This design was run with modified .lib files in place of the original ASAP7 PDK's. Gate delays, capacitances and power were changed (see the excerpt below), so these are not the results of the original ASAP7. The PDK's .lef, .gds and wire RC files are unchanged.

File: src/rtl/mem_arbiter.sv
// Two-port arbiter in front of a single-port synchronous RAM, with a port-1 lock mode.
// Tie policy: fixed priority to port 0 by default; round-robin when MEM_ARB_RR_EN is defined.
module mem_arbiter #(
  parameter int AddrWidth = 10,
  parameter int DataWidth = 32
) (
  input  logic                 clk,
  input  logic                 rst_n,
  input  logic                 p0_req,
  input  logic                 p0_we,
  input  logic [AddrWidth-1:0] p0_addr,
  input  logic [DataWidth-1:0] p0_wdata,
  output logic                 p0_gnt,
  output logic                 p0_stall,
  output logic                 p0_rvalid,
  output logic [DataWidth-1:0] p0_rdata,
  input  logic                 p1_req,
  input  logic                 p1_we,
  input  logic                 p1_lock,
  input  logic [AddrWidth-1:0] p1_addr,
  input  logic [DataWidth-1:0] p1_wdata,
  output logic                 p1_gnt,
  output logic                 p1_rvalid,
  output logic [DataWidth-1:0] p1_rdata,
  output logic                 ram_we,
  output logic [AddrWidth-1:0] ram_addr,
  output logic [DataWidth-1:0] ram_w_data,
  input  logic [DataWidth-1:0] ram_r_data
);

  typedef enum logic {ARB, LOCK1} state_e;

  state_e state_q, state_d;
  logic   p0_rvalid_q, p0_rvalid_d;
  logic   p1_rvalid_q, p1_rvalid_d;
  logic   tie_to_p0;

`ifdef MEM_ARB_RR_EN
  // High when port 1 held the most recent grant; reset makes port 0 the first tie winner.
  logic last_p1_q, last_p1_d;

  always_ff @(posedge clk or negedge rst_n) begin
    if (!rst_n) begin
      last_p1_q <= 1'b1;
    end else begin
      last_p1_q <= last_p1_d;
    end
  end

  always_comb begin
    last_p1_d = last_p1_q;
    if (p1_gnt) begin
      last_p1_d = 1'b1;
    end else if (p0_gnt) begin
      last_p1_d = 1'b0;
    end
    tie_to_p0 = last_p1_q;
  end
`else
  assign tie_to_p0 = 1'b1;
`endif

  always_ff @(posedge clk or negedge rst_n) begin
    if (!rst_n) begin
      state_q     <= ARB;
      p0_rvalid_q <= 1'b0;
      p1_rvalid_q <= 1'b0;
    end else begin
      state_q     <= state_d;
      p0_rvalid_q <= p0_rvalid_d;
      p1_rvalid_q <= p1_rvalid_d;
    end
  end

  // Grants are gated by rst_n so nothing reaches the RAM while reset is held.
  always_comb begin
    p0_gnt  = 1'b0;
    p1_gnt  = 1'b0;
    state_d = state_q;
    if (rst_n) begin
      if (state_q == LOCK1 && p1_lock) begin
        p1_gnt = p1_req;
      end else begin
        if (p0_req && p1_req) begin
          p0_gnt = tie_to_p0;
          p1_gnt = !tie_to_p0;
        end else begin
          p0_gnt = p0_req;
          p1_gnt = p1_req;
        end
        state_d = (p1_gnt && p1_lock) ? LOCK1 : ARB;
      end
    end
  end

  always_comb begin
    ram_we     = 1'b0;
    ram_addr   = '0;
    ram_w_data = '0;
    if (p0_gnt) begin
      ram_we     = p0_we;
      ram_addr   = p0_addr;
      ram_w_data = p0_wdata;
    end else if (p1_gnt) begin
      ram_we     = p1_we;
      ram_addr   = p1_addr;
      ram_w_data = p1_wdata;
    end
    p0_rvalid_d = p0_gnt && !p0_we;
    p1_rvalid_d = p1_gnt && !p1_we;
  end

  assign p0_stall  = p0_req && !p0_gnt;
  assign p0_rvalid = p0_rvalid_q;
  assign p1_rvalid = p1_rvalid_q;
  assign p0_rdata  = ram_r_data;
  assign p1_rdata  = ram_r_data;

endmodule

File: config.mk
export PLATFORM = asap7
export DESIGN_NAME = mem_arbiter
export DESIGN_NICKNAME = d
export VERILOG_FILES = /design/src/rtl/mem_arbiter.sv
export SDC_FILE = /design/constraint.sdc
export NUM_CORES = 1
export LEC_CHECK = 0
export BUFFER_PORTS_ARGS = -buffer_cell BUFx2_ASAP7_75t_R
export CAP_MARGIN = 5
export CORE_UTILIZATION = 24
export CORNER = TC
export DETAILED_ROUTE_END_ITERATION = 8
export MAX_ROUTING_LAYER = M5
export PLACE_DENSITY = 0.79
export SLEW_MARGIN = 20
export SYNTH_ARGS = -nofsm -noshare
export SYNTH_HDL_FRONTEND = slang
export SYNTH_SLANG_ARGS = --single-unit
export TC_NLDM_LIB_FILES = /design/modified/asap7sc7p5t_AO_RVT_TT_nldm_211120.lib /design/modified/asap7sc7p5t_INVBUF_RVT_TT_nldm_220122.lib /design/modified/asap7sc7p5t_OA_RVT_TT_nldm_211120.lib /design/modified/asap7sc7p5t_SIMPLE_RVT_TT_nldm_211120.lib /design/modified/asap7sc7p5t_SEQ_RVT_TT_nldm_220123.lib
File: constraint.sdc
# times in ps, capacitances in fF
create_clock -name clk -period 179 [get_ports clk]
set_input_delay 26.85 -clock clk [delete_from_list [all_inputs] [get_ports clk]]
set_output_delay 26.85 -clock clk [all_outputs]
set_load 1 [all_outputs]
File: asap7_excerpts/config.mk
# From asap7/config.mk (excerpt)
# A value set with ?= is a default, which the design's own settings replace.
export DONT_USE_CELLS          = *x1p*_ASAP7* *xp*_ASAP7*
export DONT_USE_CELLS          += SDF* ICG*
export MIN_ROUTING_LAYER       ?= M2
export MIN_CLK_ROUTING_LAYER   ?= M4
export MAX_ROUTING_LAYER       ?= M7
File: asap7_excerpts/tech.lef
# From asap7/lef/asap7_tech_1x_201209.lef (excerpt)
LAYER M2
  TYPE ROUTING ;
  DIRECTION HORIZONTAL ;
  WIDTH 0.018 ;
  PITCH 0.045 0.036 ;
END M2
LAYER M3
  TYPE ROUTING ;
  DIRECTION VERTICAL ;
  PITCH 0.036 ;
  WIDTH 0.018 ;
END M3
LAYER M4
  TYPE ROUTING ;
  DIRECTION HORIZONTAL ;
  PITCH 0.048 ;
  WIDTH 0.024 ;
END M4
LAYER M5
  TYPE ROUTING ;
  DIRECTION VERTICAL ;
  PITCH 0.048 ;
  WIDTH 0.024 ;
END M5
LAYER M6
  TYPE ROUTING ;
  DIRECTION HORIZONTAL ;
  PITCH 0.064 ;
  WIDTH 0.032 ;
END M6
LAYER M7
  TYPE ROUTING ;
  DIRECTION VERTICAL ;
  PITCH 0.064 ;
  WIDTH 0.032 ;
  TYPE ROUTING ;
  DIRECTION VERTICAL ;
END M7
# From asap7/lef/asap7sc7p5t_28_R_1x_220121a.lef (excerpt)
SITE asap7sc7p5t
  CLASS CORE ;
  SIZE 0.054 BY 0.270 ;
END asap7sc7p5t
File: asap7_excerpts/setRC.tcl
# From asap7/setRC.tcl (excerpt)
# Resistance in kohm and capacitance in fF, per um of wire. Final timing uses extracted values instead.
set_layer_rc -layer M2 -resistance 4.62311E-02 -capacitance 1.84542E-01
set_layer_rc -layer M3 -resistance 3.63251E-02 -capacitance 1.53955E-01
set_layer_rc -layer M4 -resistance 2.03083E-02 -capacitance 1.89434E-01
set_layer_rc -layer M5 -resistance 1.93005E-02 -capacitance 1.71593E-01
set_layer_rc -layer M6 -resistance 1.18619E-02 -capacitance 1.76146E-01
set_layer_rc -layer M7 -resistance 1.25311E-02 -capacitance 1.47030E-01
set_wire_rc -signal -resistance 3.23151E-02 -capacitance 1.73323E-01
set_wire_rc -clock -resistance 5.13971E-02 -capacitance 1.44549E-01
File: asap7_excerpts/modified/cells.lib
/* Modified .lib (not the original ASAP7 values) */
/* Excerpt of the modified library that the flow read. It holds, for a selection of cell families,
   the type with the most instances after synthesis of run 1. It also covers part of the worst setup
   path after synthesis of run 1. Some of that path's arcs have their delay table, with only the
   index points near the path's slews and loads. Of an arc's conditions, only those that set its
   delay on the path are kept. Further tables are examples, with their first few index points only.
   All files have the units and conditions of the first. Other cells, attributes and tables are
   omitted. */
/* /design/modified/asap7sc7p5t_AO_RVT_TT_nldm_211120.lib (modified) */
library (asap7sc7p5t_AO_RVT_TT_nldm_211120) {
  delay_model : table_lookup;
  capacitive_load_unit (1,ff);
  leakage_power_unit : "1pW";
  time_unit : "1ps";
  voltage_unit : "1V";
  nom_voltage : 0.7;
  lu_table_template (delay_template_7x7_x1) {
    variable_1 : input_net_transition;
    variable_2 : total_output_net_capacitance;
  }
  power_lut_template (power_template_7x7_x1) {
    variable_1 : input_transition_time;
    variable_2 : total_output_net_capacitance;
  }
  cell (AO21x2_ASAP7_75t_R) {
    area : 0.10206;
    pin (Y) {
      direction : output;
      function : "(A1 * A2) + (B)";
      timing () {
        related_pin : "A1";
        timing_sense : positive_unate;
        timing_type : combinational;
        cell_rise (delay_template_7x7_x1) {
          index_1 ("10, 20, 40");
          index_2 ("1.44, 2.88, 5.76");
          values ( \
            "15.4297, 18.0601, 22.6356", \
            "17.0337, 19.651, 24.2214", \
            "19.785, 22.4711, 27.0826" \
          );
        }
      }
    }
    pin (A1) {
      direction : input;
      capacitance : 0.63979;
    }
    pin (A2) {
      direction : input;
      capacitance : 0.65757;
    }
    pin (B) {
      direction : input;
      capacitance : 0.658313;
    }
  }
  cell (AO32x1_ASAP7_75t_R) {
    area : 0.11664;
    leakage_power () {
      value : 152.253;
    }
    pin (Y) {
      direction : output;
      function : "(A1 * A2 * A3) + (B1 * B2)";
      internal_power () {
        related_pin : "B2";
        when : "(!A1 * !A2 * !A3 * B1)";
        rise_power (power_template_7x7_x1) {
          index_1 ("5, 10, 20");
          index_2 ("0.72, 1.44, 2.88");
          values ( \
            "0.0657491, 0.0681338, 0.0705907", \
            "0.0641338, 0.0664909, 0.0690099", \
            "0.061655, 0.0634156, 0.0652774" \
          );
        }
      }
    }
    pin (A1) {
      direction : input;
      capacitance : 0.577759;
    }
    pin (A2) {
      direction : input;
      capacitance : 0.479403;
    }
    pin (A3) {
      direction : input;
      capacitance : 0.535126;
    }
    pin (B1) {
      direction : input;
      capacitance : 0.509509;
    }
    pin (B2) {
      direction : input;
      capacitance : 0.461303;
    }
  }
  cell (AO32x2_ASAP7_75t_R) {
    area : 0.13122;
    pin (Y) {
      direction : output;
      function : "(A1 * A2 * A3) + (B1 * B2)";
      timing () {
        related_pin : "B2";
        timing_sense : positive_unate;
        timing_type : combinational;
        when : "(A1 * A2 * !A3 * B1)";
        cell_fall (delay_template_7x7_x1) {
          index_1 ("5, 10");
          index_2 ("1.44, 2.88");
          values ( \
            "25.825, 28.7563", \
            "26.8836, 29.8139" \
          );
        }
      }
    }
    pin (A1) {
      direction : input;
      capacitance : 0.584659;
    }
    pin (A2) {
      direction : input;
      capacitance : 0.479154;
    }
    pin (A3) {
      direction : input;
      capacitance : 0.533594;
    }
    pin (B1) {
      direction : input;
      capacitance : 0.511134;
    }
    pin (B2) {
      direction : input;
      capacitance : 0.461546;
    }
  }
}
/* /design/modified/asap7sc7p5t_INVBUF_RVT_TT_nldm_220122.lib (modified) */
library (asap7sc7p5t_INVBUF_RVT_TT_nldm_211120) {
  lu_table_template (delay_template_7x7_x1) {
    variable_1 : input_net_transition;
    variable_2 : total_output_net_capacitance;
  }
  power_lut_template (power_template_7x7_x1) {
    variable_1 : input_transition_time;
    variable_2 : total_output_net_capacitance;
  }
  cell (BUFx2_ASAP7_75t_R) {
    area : 0.0729;
    leakage_power () {
      value : 189.632;
    }
    pin (Y) {
      direction : output;
      function : "A";
      internal_power () {
        related_pin : "A";
        rise_power (power_template_7x7_x1) {
          index_1 ("5, 10");
          index_2 ("1.44, 2.88, 5.76");
          values ( \
            "0.184221, 0.19303, 0.200986", \
            "0.180357, 0.188435, 0.197444" \
          );
        }
      }
    }
    pin (A) {
      direction : input;
      capacitance : 0.528936;
    }
  }
  cell (BUFx6f_ASAP7_75t_R) {
    area : 0.1458;
    pin (Y) {
      direction : output;
      function : "A";
      timing () {
        related_pin : "A";
        timing_sense : positive_unate;
        timing_type : combinational;
        cell_fall (delay_template_7x7_x1) {
          index_1 ("5, 10, 20");
          index_2 ("2.88, 5.76");
          values ( \
            "14.1117, 16.1128", \
            "15.7404, 17.7432", \
            "18.9218, 20.8962" \
          );
        }
      }
    }
    pin (A) {
      direction : input;
      capacitance : 1.19084;
    }
  }
  cell (INVx1_ASAP7_75t_R) {
    area : 0.04374;
    leakage_power () {
      value : 88.5047;
    }
    pin (Y) {
      direction : output;
      function : "!A";
    }
    pin (A) {
      direction : input;
      capacitance : 0.669522;
    }
  }
  cell (INVx2_ASAP7_75t_R) {
    area : 0.05832;
    pin (Y) {
      direction : output;
      function : "!A";
      timing () {
        related_pin : "A";
        timing_sense : negative_unate;
        timing_type : combinational;
        cell_rise (delay_template_7x7_x1) {
          index_1 ("20, 40, 80");
          index_2 ("2.88, 5.76, 11.52");
          values ( \
            "16.4493, 23.0664, 35.6453", \
            "22.2927, 30.8704, 43.9562", \
            "30.2393, 42.2913, 59.7946" \
          );
        }
      }
    }
    pin (A) {
      direction : input;
      capacitance : 1.28823;
    }
  }
  cell (INVx6_ASAP7_75t_R) {
    area : 0.11664;
    pin (Y) {
      direction : output;
      function : "!A";
      timing () {
        related_pin : "A";
        timing_sense : negative_unate;
        timing_type : combinational;
        cell_fall (delay_template_7x7_x1) {
          index_1 ("5, 10, 20, 40");
          index_2 ("5.76, 11.52, 23.04");
          values ( \
            "7.41957, 11.0143, 18.0435", \
            "9.39252, 12.874, 19.9036", \
            "12.2158, 16.7689, 23.9902", \
            "16.1035, 22.2757, 31.4119" \
          );
        }
      }
    }
    pin (A) {
      direction : input;
      capacitance : 3.76104;
    }
  }
}
/* /design/modified/asap7sc7p5t_OA_RVT_TT_nldm_211120.lib (modified) */
library (asap7sc7p5t_OA_RVT_TT_nldm_211120) {
  lu_table_template (delay_template_7x7_x1) {
    variable_1 : input_net_transition;
    variable_2 : total_output_net_capacitance;
  }
  cell (OA21x2_ASAP7_75t_R) {
    area : 0.10206;
    leakage_power () {
      value : 270.289;
    }
    pin (Y) {
      direction : output;
      function : "(A1 * B) + (A2 * B)";
      timing () {
        related_pin : "A1";
        timing_sense : positive_unate;
        timing_type : combinational;
        cell_rise (delay_template_7x7_x1) {
          index_1 ("5, 10");
          index_2 ("1.44, 2.88, 5.76");
          values ( \
            "17.2486, 20.2644, 25.4988", \
            "18.4923, 21.5061, 26.734" \
          );
        }
      }
    }
    pin (A1) {
      direction : input;
      capacitance : 0.587965;
    }
    pin (A2) {
      direction : input;
      capacitance : 0.619984;
    }
    pin (B) {
      direction : input;
      capacitance : 0.607013;
    }
  }
}
/* /design/modified/asap7sc7p5t_SIMPLE_RVT_TT_nldm_211120.lib (modified) */
library (asap7sc7p5t_SIMPLE_RVT_TT_nldm_211120) {
  lu_table_template (delay_template_7x7_x1) {
    variable_1 : input_net_transition;
    variable_2 : total_output_net_capacitance;
  }
  cell (AND2x2_ASAP7_75t_R) {
    area : 0.08748;
    leakage_power () {
      value : 205.207;
    }
    pin (Y) {
      direction : output;
      function : "(A * B)";
      timing () {
        related_pin : "A";
        timing_sense : positive_unate;
        timing_type : combinational;
        cell_rise (delay_template_7x7_x1) {
          index_1 ("5, 10");
          index_2 ("1.44, 2.88");
          values ( \
            "14.3238, 16.9651", \
            "15.2166, 17.85" \
          );
        }
      }
    }
    pin (A) {
      direction : input;
      capacitance : 0.613824;
    }
    pin (B) {
      direction : input;
      capacitance : 0.668429;
    }
  }
  cell (NAND2x2_ASAP7_75t_R) {
    area : 0.1458;
    leakage_power () {
      value : 271.882;
    }
    pin (Y) {
      direction : output;
      function : "(!A) + (!B)";
      timing () {
        related_pin : "A";
        timing_sense : negative_unate;
        timing_type : combinational;
        cell_rise (delay_template_7x7_x1) {
          index_1 ("5, 10, 20");
          index_2 ("1.44, 2.88, 5.76");
          values ( \
            "8.96796, 11.6094, 16.5818", \
            "10.4413, 13.0467, 18.1743", \
            "13.6121, 16.2603, 21.3462" \
          );
        }
      }
    }
    pin (A) {
      direction : input;
      capacitance : 1.78751;
    }
    pin (B) {
      direction : input;
      capacitance : 1.89675;
    }
  }
  cell (TIEHIx1_ASAP7_75t_R) {
    area : 0.04374;
    leakage_power () {
      value : 1.26264;
    }
    pin (H) {
      direction : output;
      function : "1";
    }
  }
}
/* /design/modified/asap7sc7p5t_SEQ_RVT_TT_nldm_220123.lib (modified) */
library (asap7sc7p5t_SEQ_RVT_TT_nldm_220123) {
  lu_table_template (delay_template_7x7) {
    variable_1 : input_net_transition;
    variable_2 : total_output_net_capacitance;
  }
  power_lut_template (passive_power_template_7x1) {
    variable_1 : input_transition_time;
  }
  cell (DFFASRHQNx1_ASAP7_75t_R) {
    area : 0.37908;
    leakage_power () {
      value : 323.182;
    }
    pin (QN) {
      direction : output;
      function : "IQN";
      timing () {
        related_pin : "CLK";
        timing_sense : non_unate;
        timing_type : rising_edge;
        cell_fall (delay_template_7x7) {
          index_1 ("5, 10, 20");
          index_2 ("0.72, 1.44");
          values ( \
            "60.1637, 66.8529", \
            "62.132, 68.8366", \
            "65.993, 72.6994" \
          );
        }
      }
    }
    pin (CLK) {
      direction : input;
      capacitance : 0.384206;
      internal_power () {
        when : "(!D * !RESETN * !SETN * !QN)";
        rise_power (passive_power_template_7x1) {
          index_1 ("5, 10, 20");
          values ( \
            "0.293715, 0.290519, 0.285151" \
          );
        }
      }
    }
    pin (D) {
      direction : input;
      capacitance : 0.466194;
    }
    pin (RESETN) {
      direction : input;
      capacitance : 0.614026;
    }
    pin (SETN) {
      direction : input;
      capacitance : 0.895944;
    }
    ff (IQN,IQNN) {
      clear : "!SETN";
      clocked_on : "CLK";
      next_state : "!D";
      preset : "!RESETN";
    }
  }
}
Results with the modified .lib:
The excerpt's cells in the synthesized netlist of run 1:

Cells by type
* BUFx2: number 68, area of all instances 4.957 um2
* AO32x1: number 38, area of all instances 4.432 um2
* INVx1: number 5, area of all instances 0.219 um2
* AO32x2: number 4, area of all instances 0.525 um2
* AND2x2: number 4, area of all instances 0.350 um2
* DFFASRHQNx1: number 3, area of all instances 1.137 um2
* BUFx6f: number 3, area of all instances 0.437 um2
* AO21x2: number 2, area of all instances 0.204 um2
* INVx2: number 2, area of all instances 0.117 um2
* NAND2x2: number 1, area of all instances 0.146 um2
* INVx6: number 1, area of all instances 0.117 um2
* OA21x2: number 1, area of all instances 0.102 um2
* TIEHIx1: number 1, area of all instances 0.044 um2
* types not in the excerpt (5): number 11, area of all instances 1.225 um2
* all cells: number 144, area of all instances 14.011 um2

Slew, load and delay along the worst setup path after synthesis of run 1:

Ideal clock, no wire load.

* kind: reg2out
* launch clock arrival: 0.0 ps

Arc by arc
* DFFASRHQNx1: arc CLK->QN, edges rise->fall, input transition 0.0 ps, fanout 1, output load 1.29 fF, cell delay 63.5 ps
* INVx2: arc A->Y, edges fall->rise, input transition 30.3 ps, fanout 5, output load 3.50 fF, cell delay 21.1 ps
* AO21x2: arc A1->Y, edges rise->rise, input transition 24.9 ps, fanout 2, output load 4.40 fF, cell delay 22.8 ps
* INVx6: arc A->Y, edges rise->fall, input transition 17.7 ps, fanout 8, output load 7.71 fF, cell delay 13.0 ps
* BUFx6f: arc A->Y, edges fall->fall, input transition 14.6 ps, fanout 10, output load 4.55 fF, cell delay 18.3 ps
* AO32x2: arc B2->Y, edges fall->fall, input transition 8.8 ps, fanout 1, output load 1.00 fF, cell delay 25.7 ps

* arrival: 164.4 ps
* data required time: 152.2 ps
* setup slack: -12.3 ps

Results with the modified .lib:
==> impl_metrics.csv, run 1 <==
group,metric,value,unit
yosys,synth_cell_types,18,
global_routing,use_m3,0.141,
drt,m4_length,95,microns
clock_tree,htreeDepth,1,
global_routing,m4_usage,0.0476,
drt,postRouteAntennaNets,0,
sta,whs,13.4,ps
global_routing,grtUsagem2,0.144,
hold_path,whs_endpoint,"p1_rvalid",
worst_setup_path,rr_worst_depth,6,
yosys,synth_area,14.0,sq um
yosys,yosys_register_bits,3,
layout,area_growth,69.1,%
floorplan,pin_count,235,
run,cap_violations,0,
floorplan,start_util,0.243,
sta,rsz0062_at_grt,"yes",
worst_setup_path,rrSetupSlack,-18,ps
floorplan,die_h,9.64,microns
clock_tree,root_buffer,"BUFx2",
layout,regArea,1.14,sq um
layout,layout.nets,358,
sta,min_period_over_period,1.35,
drt,m3_wirelength,248,microns
worst_setup_path,reg2reg_to,"p1_rvalid",
sta,worst_slack,-63.3,ps
worst_setup_path,cp_data_arrival_time,215,ps
worst_setup_path,cp.required,152,ps
clock_tree,clockBufferDepth,2,
sta,hold_viol,0,
clock_tree,holdBufCountCts,0,
outcome,violations,"setup timing",
drt,vias,1845,
floorplan,coreArea,57.6,sq um
sta,slew_violations,0,
global_routing,grt_pass1_wl,885,microns
power,ir_drop,0.00146,V
floorplan,placementRows,28,
sta,layout_min_cycle_time,242,ps
yosys,yosys_warnings,1,
hold_path,hp-class,"in -> reg",
layout,n_antenna_cell,0,
sta,fmax,4.13,GHz
clock_tree,clock-sinks,3,
layout,drive_gt1_frac,0.765,
worst_setup_path,cp_max_fo,6,
layout,multi_input_area,6.43,sq um
worst_setup_path,end_kind,"output port",
drt,routed_wl,628,microns
drt,viasPerCell,6.36,
hold_path,hold_depth,3,
outcome,outcome,"finished with violations",
yosys,synth_top_area_share,0.354,
clock_tree,clock_latency,30,ps
sta,skew,0.731,ps
global_routing,track_usage,0.101,
global_routing,grt_max_degree,24,
drt,drt_iter0_markers,30,
yosys,yosysTopAreaCell,"BUFx2",
clock_tree,cts_tree,"built",
power,power_density,7870,nW/um^2
drt,m2_length,203,microns
hold_path,holdCritStartpoint,"p1_we",
floorplan,fp.dieW,9.64,microns
yosys,avgSynthCellArea,0.0973,sq um
place,dpl_worst_slack,-33.5,ps
clock_tree,cts_buffers,3,
drt,drc,0,
clock_tree,cts.clk_slew.worst_paths,8,ps
sta,setup_viol,48,
worst_setup_path,worstSetupPathType,"reg -> out",
floorplan,die_area,92.9,sq um
place,dpl.hpwl,449,microns
drt,post_drt_wl_per_cell,2.17,microns
place,gp_congestion,0.573,
worst_setup_path,startpoint_type,"flip-flop",
place,io_buffer_count,138,
sta,maxSlewHeadroom,0.903,
worst_setup_path,reg2reg_from,"state_q",
yosys,synth_area_leaders,"BUFx2, AO32x1, DFFASRHQNx1",
global_routing,first_global_vias,1901,
sta,worst_slew_pin_slew,31.1,ps
yosys,yosysSeqAreaShare,0.0812,
layout,fillers,323,
global_routing,top_usage_layer,"M2",
power,p_leak,0.0326,uW
drt,first_pass_iters,4,
global_routing,gr-total-overflow,0,
yosys,netlist_instances,144,
## area by class of cell
cell class | count | share of cell area
Tap cell | 56 | 0.0689
Sequential cell | 3 | 0.0480
Timing Repair Buffer | 155 | 0.546
Multi-Input combinational cell | 56 | 0.271
Tie cell | 3 | 0.00554
Inverter | 8 | 0.0203
Timing Repair inverter | 5 | 0.0271
Clock buffer | 4 | 0.0123
## kinds of logic (layout without fill, tap and decap cells)
family | Yosys count | in the layout | share of synthesized area
other | 1 | 3 | 0.00312
AND/OR/NAND/NOR | 7 | 7 | 0.0479
AO/OA/AOI/OAI | 49 | 49 | 0.407
buffers and inverters | 84 | 172 | 0.461
flip-flops | 3 | 3 | 0.0812
## state kept, by name, indices dropped and copies added (netlist names)
| signal | count |
|---|---|
| p1_rvalid | 1 |
| p0_rvalid | 1 |
| state_q | 1 |
## how the worst max path moves through the flow
stage            start       endpoint  slack (ps)  depth (start not counted)
2_1_floorplan  state_q    ram_addr[6]         -12                          5
3_3_place_gp   state_q  ram_w_data[2]         -30                          5
3_5_place_dp   state_q  ram_w_data[6]         -33                          5
4_1_cts        state_q    ram_addr[1]         -64                          6
5_1_grt        state_q    ram_addr[7]         -68                          6
6_report       state_q  ram_w_data[6]         -63                          6
## synthesized netlist by cell type
master,count
TIEHIx1,1
BUFx3,4
AO32x2,4
AND2x2,4
NAND2x2,1
DFFASRHQNx1,3
AO21x2,2
INVx2,2
INVx6,1
BUFx2,68
INVx1,5
BUFx6f,3
AO21x1,3
BUFx12f,1
AO32x1,38
OA21x2,1
AND3x1,2
AOI211x1,1
## where the power goes
group	total (uW)	leakage (uW)	switching (uW)	internal [uW]
Clock	33.6	0.000379	9.99	23.6
Sequential	16.6	0.000515	0.573	16.0
Combinational	136	0.0318	55.1	81.2
Total	186	0.0326	65.6	121
## cells in the final DEF, fill, tap and decap left out
cell / Yosys / routed
NAND2x2: 1 / 1
BUFx6f: 3 / 9
AOI211x1: 1 / 1
INVx2: 2 / 2
AO21x2: 2 / 2
AND2x2: 4 / 3
INVx5: 0 / 2
BUFx2: 68 / 106
OA21x2: 1 / 1
AND3x1: 2 / 2
BUFx3: 4 / 42
AND2x4: 0 / 1
AO32x1: 38 / 38
INVx1: 5 / 5
BUFx12f: 1 / 2
AO32x2: 4 / 4
TIEHIx1: 1 / 3
DFFASRHQNx1: 3 / 3
INVx8: 0 / 4
AO21x1: 3 / 3
## timing repair
| action | 4_1_cts | 5_1_grt |
|---|---|---|
| pin swaps | 10 | 9 |
| gates resized for setup | 52 | 7 |
| setup endpoints to repair | 47 | 48 |
| gates cloned | 7 | 0 |
| setup buffers | 5 | 3 |
## worst max-delay path, stage by stage, from the launching register on
cell	delay, ps
DFFASRHQNx1	67
INVx2	19
AO21x2	23
BUFx12f	21
INVx8	10
AO32x1	24
BUFx3	17
## per-stage QoR
stage | instance area [sq um] | setup TNS [ps] | power (uW) | util | instances
5_1_grt | 23.7 | -2983 | 194 | 0.412 | 290
6_report | 23.7 | -2712 | 186 | 0.412 | 290
4_1_cts | 23.4 | -2759 | 184 | 0.406 | 288
3_5_place_dp | 20.8 | -1275 | 127 | 0.361 | 273
3_3_place_gp | 20.8 | -1085 | 126 | 0.361 | 273
2_1_floorplan | 14.1 | -344 | 90.4 | - | 146
## metal layers
| metal | part of all wire | up-vias |
|---|---|---|
| M3 | 0.39 | 175 |
| M4 | 0.15 | 160 |
| M1 | - | 659 |
| M2 | 0.32 | 851 |
| M5 | 0.13 | 0 |
| M7 | 0 | - |
| M6 | 0 | 0 |
No activity file was read; power rests on OpenSTA's default activity.
==> inputs of run 2 (changes only) <==
CELL_PAD_IN_SITES_DETAIL_PLACEMENT = 0   (was unset)
CELL_PAD_IN_SITES_GLOBAL_PLACEMENT = 2   (was unset)
CORE_UTILIZATION = 10   (was 24)
PLACE_DENSITY = unset   (was 0.79)
PLACE_DENSITY_LB_ADDON = 0.1   (was unset)
Results with the modified .lib:
==> run 2 against run 1 <==
Effect of this change: sequential share of layout area is 0.18 points lower; final cell count up 12%; critical path type unchanged; combinational power hardly changed; highest routed layer unchanged; die area grew 110%; the run still ends with setup timing unresolved; flip-flop and latch count stayed put; clock skew is 0.69 ps lower; routed wire length rose by 32%.
==> impl_metrics.csv, run 2 (synthesis gave the netlist of run 1 again) <==
group,metric,value,unit
floorplan,placementRows,43,
hold_path,hold_depth,3,
worst_setup_path,reg2reg_from,"state_q",
clock_tree,clock-sinks,3,
sta,min_period_over_period,1.39,
global_routing,grt_max_degree,25,
floorplan,die_h,13.8,microns
clock_tree,cts_buffers,3,
clock_tree,clockBufferDepth,2,
floorplan,start_util,0.103,
hold_path,hp-class,"in -> reg",
power,ir_drop,0.00115,V
clock_tree,cts.clk_slew.worst_paths,9,ps
worst_setup_path,cpPeakStageDelay,67,ps
hold_path,whs_endpoint,"p1_rvalid",
worst_setup_path,startpoint_type,"flip-flop",
drt,drc,0,
sta,worst_slack,-70.7,ps
worst_setup_path,cp_slowest_cell,"DFFASRHQNx1",
global_routing,track_usage,0.0657,
sta,rsz0062_at_grt,"yes",
global_routing,gr-total-overflow,0,
worst_setup_path,cp_cell_sequence,"INVx2 -> AO21x2 -> BUFx12f -> INVx4 -> AO32x1 -> BUFx2",
floorplan,coreArea,137,sq um
drt,post_drt_wl_per_cell,2.55,microns
floorplan,pin_count,235,
place,gp_congestion,0.636,
worst_setup_path,worstSetupPathType,"reg -> out",
layout,fin_util,0.180,
floorplan,fp.dieW,13.8,microns
sta,slew_violations,0,
floorplan,die_area,191,sq um
drt,viasPerCell,6.00,
layout,layout.nets,364,
drt,routed_wl,831,microns
worst_setup_path,cp_top_family,"buffers and inverters",
sta,maxSlewHeadroom,0.887,
drt,vias,1955,
clock_tree,root_buffer,"BUFx4",
drt,postRouteAntennaNets,0,
place,io_buffer_count,138,
sta,fmax,4.01,GHz
sta,setup_viol,48,
global_routing,first_global_vias,1934,
worst_setup_path,end_kind,"output port",
run,cap_violations,0,
layout,n_antenna_cell,0,
layout,drive_gt1_frac,0.771,
clock_tree,htreeDepth,1,
drt,first_pass_iters,2,
worst_setup_path,rrSetupSlack,-16,ps
clock_tree,cts_tree,"built",
layout,final_cell_mix,"BUFx2, AO32x1, BUFx3, BUFx6f, INVx1",
worst_setup_path,cp.required,152,ps
power,p_leak,0.0319,uW
layout,layout_commonest_cell,"BUFx2",
worst_setup_path,cp_max_fo,6,
sta,layout_min_cycle_time,250,ps
place,dpl_worst_slack,-37.6,ps
place,dpl.hpwl,637,microns
sta,skew,0.0386,ps
outcome,outcome,"finished with violations",
clock_tree,clock_latency,38,ps
layout,area_growth,75.7,%
worst_setup_path,rr_worst_depth,6,
global_routing,grt_pass1_wl,1200,microns
worst_setup_path,reg2reg_to,"p0_rvalid",
sta,worst_slew_pin_slew,36.3,ps
outcome,violations,"setup timing",
power,power_density,8100,nW/um^2
worst_setup_path,worst-path-buf-inv,4,
drt,drt_iter0_markers,84,
worst_setup_path,cp_data_arrival_time,223,ps
hold_path,holdCritStartpoint,"p1_we",
sta,hold_viol,0,
## run 2: tightest hold or removal path, delay by kind of cell
kind / cells / cell delay, ps
buf+inv: 2 / 21
simple gates: 1 / 11
## run 2: cell type report
class | instances | area (sq um)
well taps | 86 | 2.51
flip-flops and latches | 3 | 1.14
multi-input cells | 56 | 6.43
clock buffers | 4 | 0.379
repair inverters | 6 | 0.700
fillers | 648 | 112
inverters | 8 | 0.481
tie cells | 3 | 0.131
repair buffers | 160 | 12.8
## run 2: per-stage QoR
stage | hold WS (ps) | instance area [sq um] | TNS, ps | power (uW) | instances
after floorplan | 2.51 | 14.1 | -344 | 90.4 | 146
after global placement | 34.3 | 22.2 | -1463 | 137 | 308
after detailed placement | 33.7 | 22.2 | -1401 | 135 | 308
after CTS | 5.92 | 24.3 | -3159 | 199 | 325
after global routing | 7.31 | 24.6 | -3442 | 209 | 326
final | 6.32 | 24.6 | -3127 | 199 | 326
## run 2: power breakdown
group,leakage (uW),switching (uW),internal (uW)
clock,0.000593,9.71,37.2
combinational,0.0308,56.6,79.2
sequential,0.000515,0.545,16.0
## run 2: layer usage
metal,vias to the layer above,track usage,routed length [microns]
M3,165,0.0965,358
M4,194,0.0200,77
M2,925,0.0954,279
M5,0,0.0372,116
M1,671,-,-
M7,-,-,0
M6,0,-,0
## run 2: worst max-delay path by stage
stage	startpoint	to	slack, ps	depth (start not counted)
2_1_floorplan	state_q	ram_addr[6]	-12	5
3_5_place_dp	state_q	ram_addr[7]	-38	5
4_1_cts	state_q	ram_w_data[28]	-72	6
5_1_grt	state_q	ram_addr[2]	-77	6
6_report	state_q	ram_w_data[16]	-71	6
3_3_place_gp	state_q	ram_addr[7]	-38	5
## run 2: timing repair
action / in CTS / in global routing
setup endpoints to repair: 47 / 47
setup buffers: 6 / 1
pin swaps: 1 / 2
hold buffers: 1 / 0
cloned: 6 / 0
resized for setup: 26 / 12
hold endpoints to repair: 3 / 0
==> inputs of run 3 (changes only) <==
SETUP_SLACK_MARGIN = 20.0   (was unset)
SLEW_MARGIN = unset   (was 20)
Results with the modified .lib:
==> run 3 against run 2 <==
Effect of this change: highest routed layer unchanged; clock skew grew 0.24 ps; the run still ends with setup timing unresolved; worst setup slack gained 1.3 ps; critical endpoint is now ram_w_data[2]; global-route usage shrank 0.59 points; clock power is essentially flat; critical path depth is the same; combinational power shrank 5%; critical path type unchanged.
==> impl_metrics.csv, run 3 (synthesis gave the netlist of run 1 again) <==
group,metric,value,unit
outcome,outcome,"finished with violations",
outcome,violations,"setup timing",
place,dpl_worst_slack,-31.2,ps
drt,drc,0,
drt,postRouteAntennaNets,0,
sta,slew_violations,0,
sta,setup_tns,-2904,ps
layout,n_antenna_cell,0,
floorplan,coreArea,137,sq um
worst_setup_path,startpoint_type,"flip-flop",
sta,skew,0.282,ps
worst_setup_path,end_kind,"output port",
hold_path,hp-class,"in -> async",
floorplan,die_h,13.8,microns
worst_setup_path,cp.required,152,ps
sta,layout_min_cycle_time,248,ps
worst_setup_path,cp_data_arrival_time,222,ps
sta,setup_viol,47,
drt,first_pass_iters,4,
global_routing,gr-total-overflow,0,
sta,hold_viol,0,
place,io_buffer_count,138,
sta,worst_slew_pin_slew,38.8,ps
floorplan,start_util,0.103,
worst_setup_path,reg2reg_from,"state_q",
clock_tree,clockBufferDepth,2,
layout,fin_util,0.176,
power,power_density,8020,nW/um^2
run,cap_violations,0,
drt,vias,1890,
clock_tree,clock-sinks,3,
layout,layout.nets,357,
sta,fmax,4.03,GHz
sta,whs,4.94,ps
global_routing,track_usage,0.0598,
layout,layout_commonest_cell,"BUFx2",
worst_setup_path,cp_slowest_cell,"DFFASRHQNx1",
clock_tree,cts_buffers,3,
sta,maxSlewHeadroom,0.879,
global_routing,grt_pass1_wl,1110,microns
power,ir_drop,0.00129,V
global_routing,first_global_vias,1811,
clock_tree,htreeDepth,1,
worst_setup_path,cp_cell_sequence,"INVx2 -> AO21x2 -> BUFx6f -> INVx8 -> AO32x2 -> BUFx3",
place,gp_congestion,0.656,
drt,routed_wl,768,microns
place,dpl.hpwl,617,microns
sta,worst_slack,-69.4,ps
worst_setup_path,rr_worst_depth,5,
worst_setup_path,cp_max_fo,11,
power,p_leak,0.0307,uW
floorplan,die_area,191,sq um
worst_setup_path,worstSetupPathType,"reg -> out",
floorplan,pin_count,235,
clock_tree,root_buffer,"BUFx4",
clock_tree,cts.clk_slew.worst_paths,9,ps
layout,final_cell_mix,"BUFx2, AO32x1, BUFx3, BUFx6f, INVx1",
drt,drt_iter0_markers,28,
drt,viasPerCell,5.92,
clock_tree,holdBufCountCts,0,
layout,area_growth,71.3,%
floorplan,placementRows,43,
drt,post_drt_wl_per_cell,2.41,microns
clock_tree,cts_tree,"built",
layout,drive_gt1_frac,0.764,
worst_setup_path,cpPeakStageDelay,67,ps
sta,min_period_over_period,1.39,
floorplan,fp.dieW,13.8,microns
clock_tree,clock_latency,38,ps
worst_setup_path,crit_start,"state_q",
sta,rsz0062_at_grt,"yes",
global_routing,grt_max_degree,23,
==> run 3: report_power, final <==
part	internal, uW	total [uW]	switching (uW)	leakage, uW
clock network	37.2	47.2	9.96	0.000593
registers	16.0	16.6	0.564	0.000515
logic	75.9	129	52.8	0.0295
==> run 3: per-layer routing <==
layer | global-route usage | vias to the layer above | routed length (microns) | share of wire
M2 | 0.0901 | 885 | 260 | 0.34
M3 | 0.0861 | 162 | 334 | 0.43
M5 | 0.0314 | 0 | 98 | 0.13
M7 | - | - | 0 | 0
M6 | - | 0 | 0 | 0
M1 | - | 657 | - | -
M4 | 0.0192 | 186 | 74 | 0.096
==> run 3: final timing paths <==
path / endpoint / slack, ps
setup / recovery: ram_w_data[2] / -69
hold / removal: p1_rvalid / 5
setup reg to reg: p0_rvalid / -6
hold reg to reg: p1_rvalid / 107
max in group asynchronous: p0_rvalid / 155
min in group clk: p1_rvalid / 7
==> run 3: timing repair <==
action | CTS | global route
cloned | 3 | 0
endpoints found under the hold margin | 0 | 0
pin swaps | 5 | 1
setup buffers | 2 | 1
gates resized for setup | 34 | 4
setup endpoints to repair | 50 | 50
==> run 3: final cells by class <==
class	instances	area (sq um)
tap	86	2.51
tie	3	0.131
timing repair buffer	156	12.6
sequential	3	1.14
clock buffer	4	0.379
inverter	8	0.481
timing repair inverter	3	0.321
multi-input combinational	56	6.49
fill	644	113
==> run 3: worst max-delay path, delay by kind of cell (launching register included) <==
| family | cells | cell delay, ps |
|---|---|---|
| compound gates | 2 | 51 |
| buf+inv | 4 | 61 |
| flops | 1 | 67 |
==> run 3: through the flow <==
stage	power, uW	area (sq um)	std cells
6_report	193	24.0	319
5_1_grt	202	24.0	319
3_3_place_gp	136	22.3	309
4_1_cts	194	23.8	318
2_1_floorplan	91.4	14.2	146
3_5_place_dp	134	22.3	309
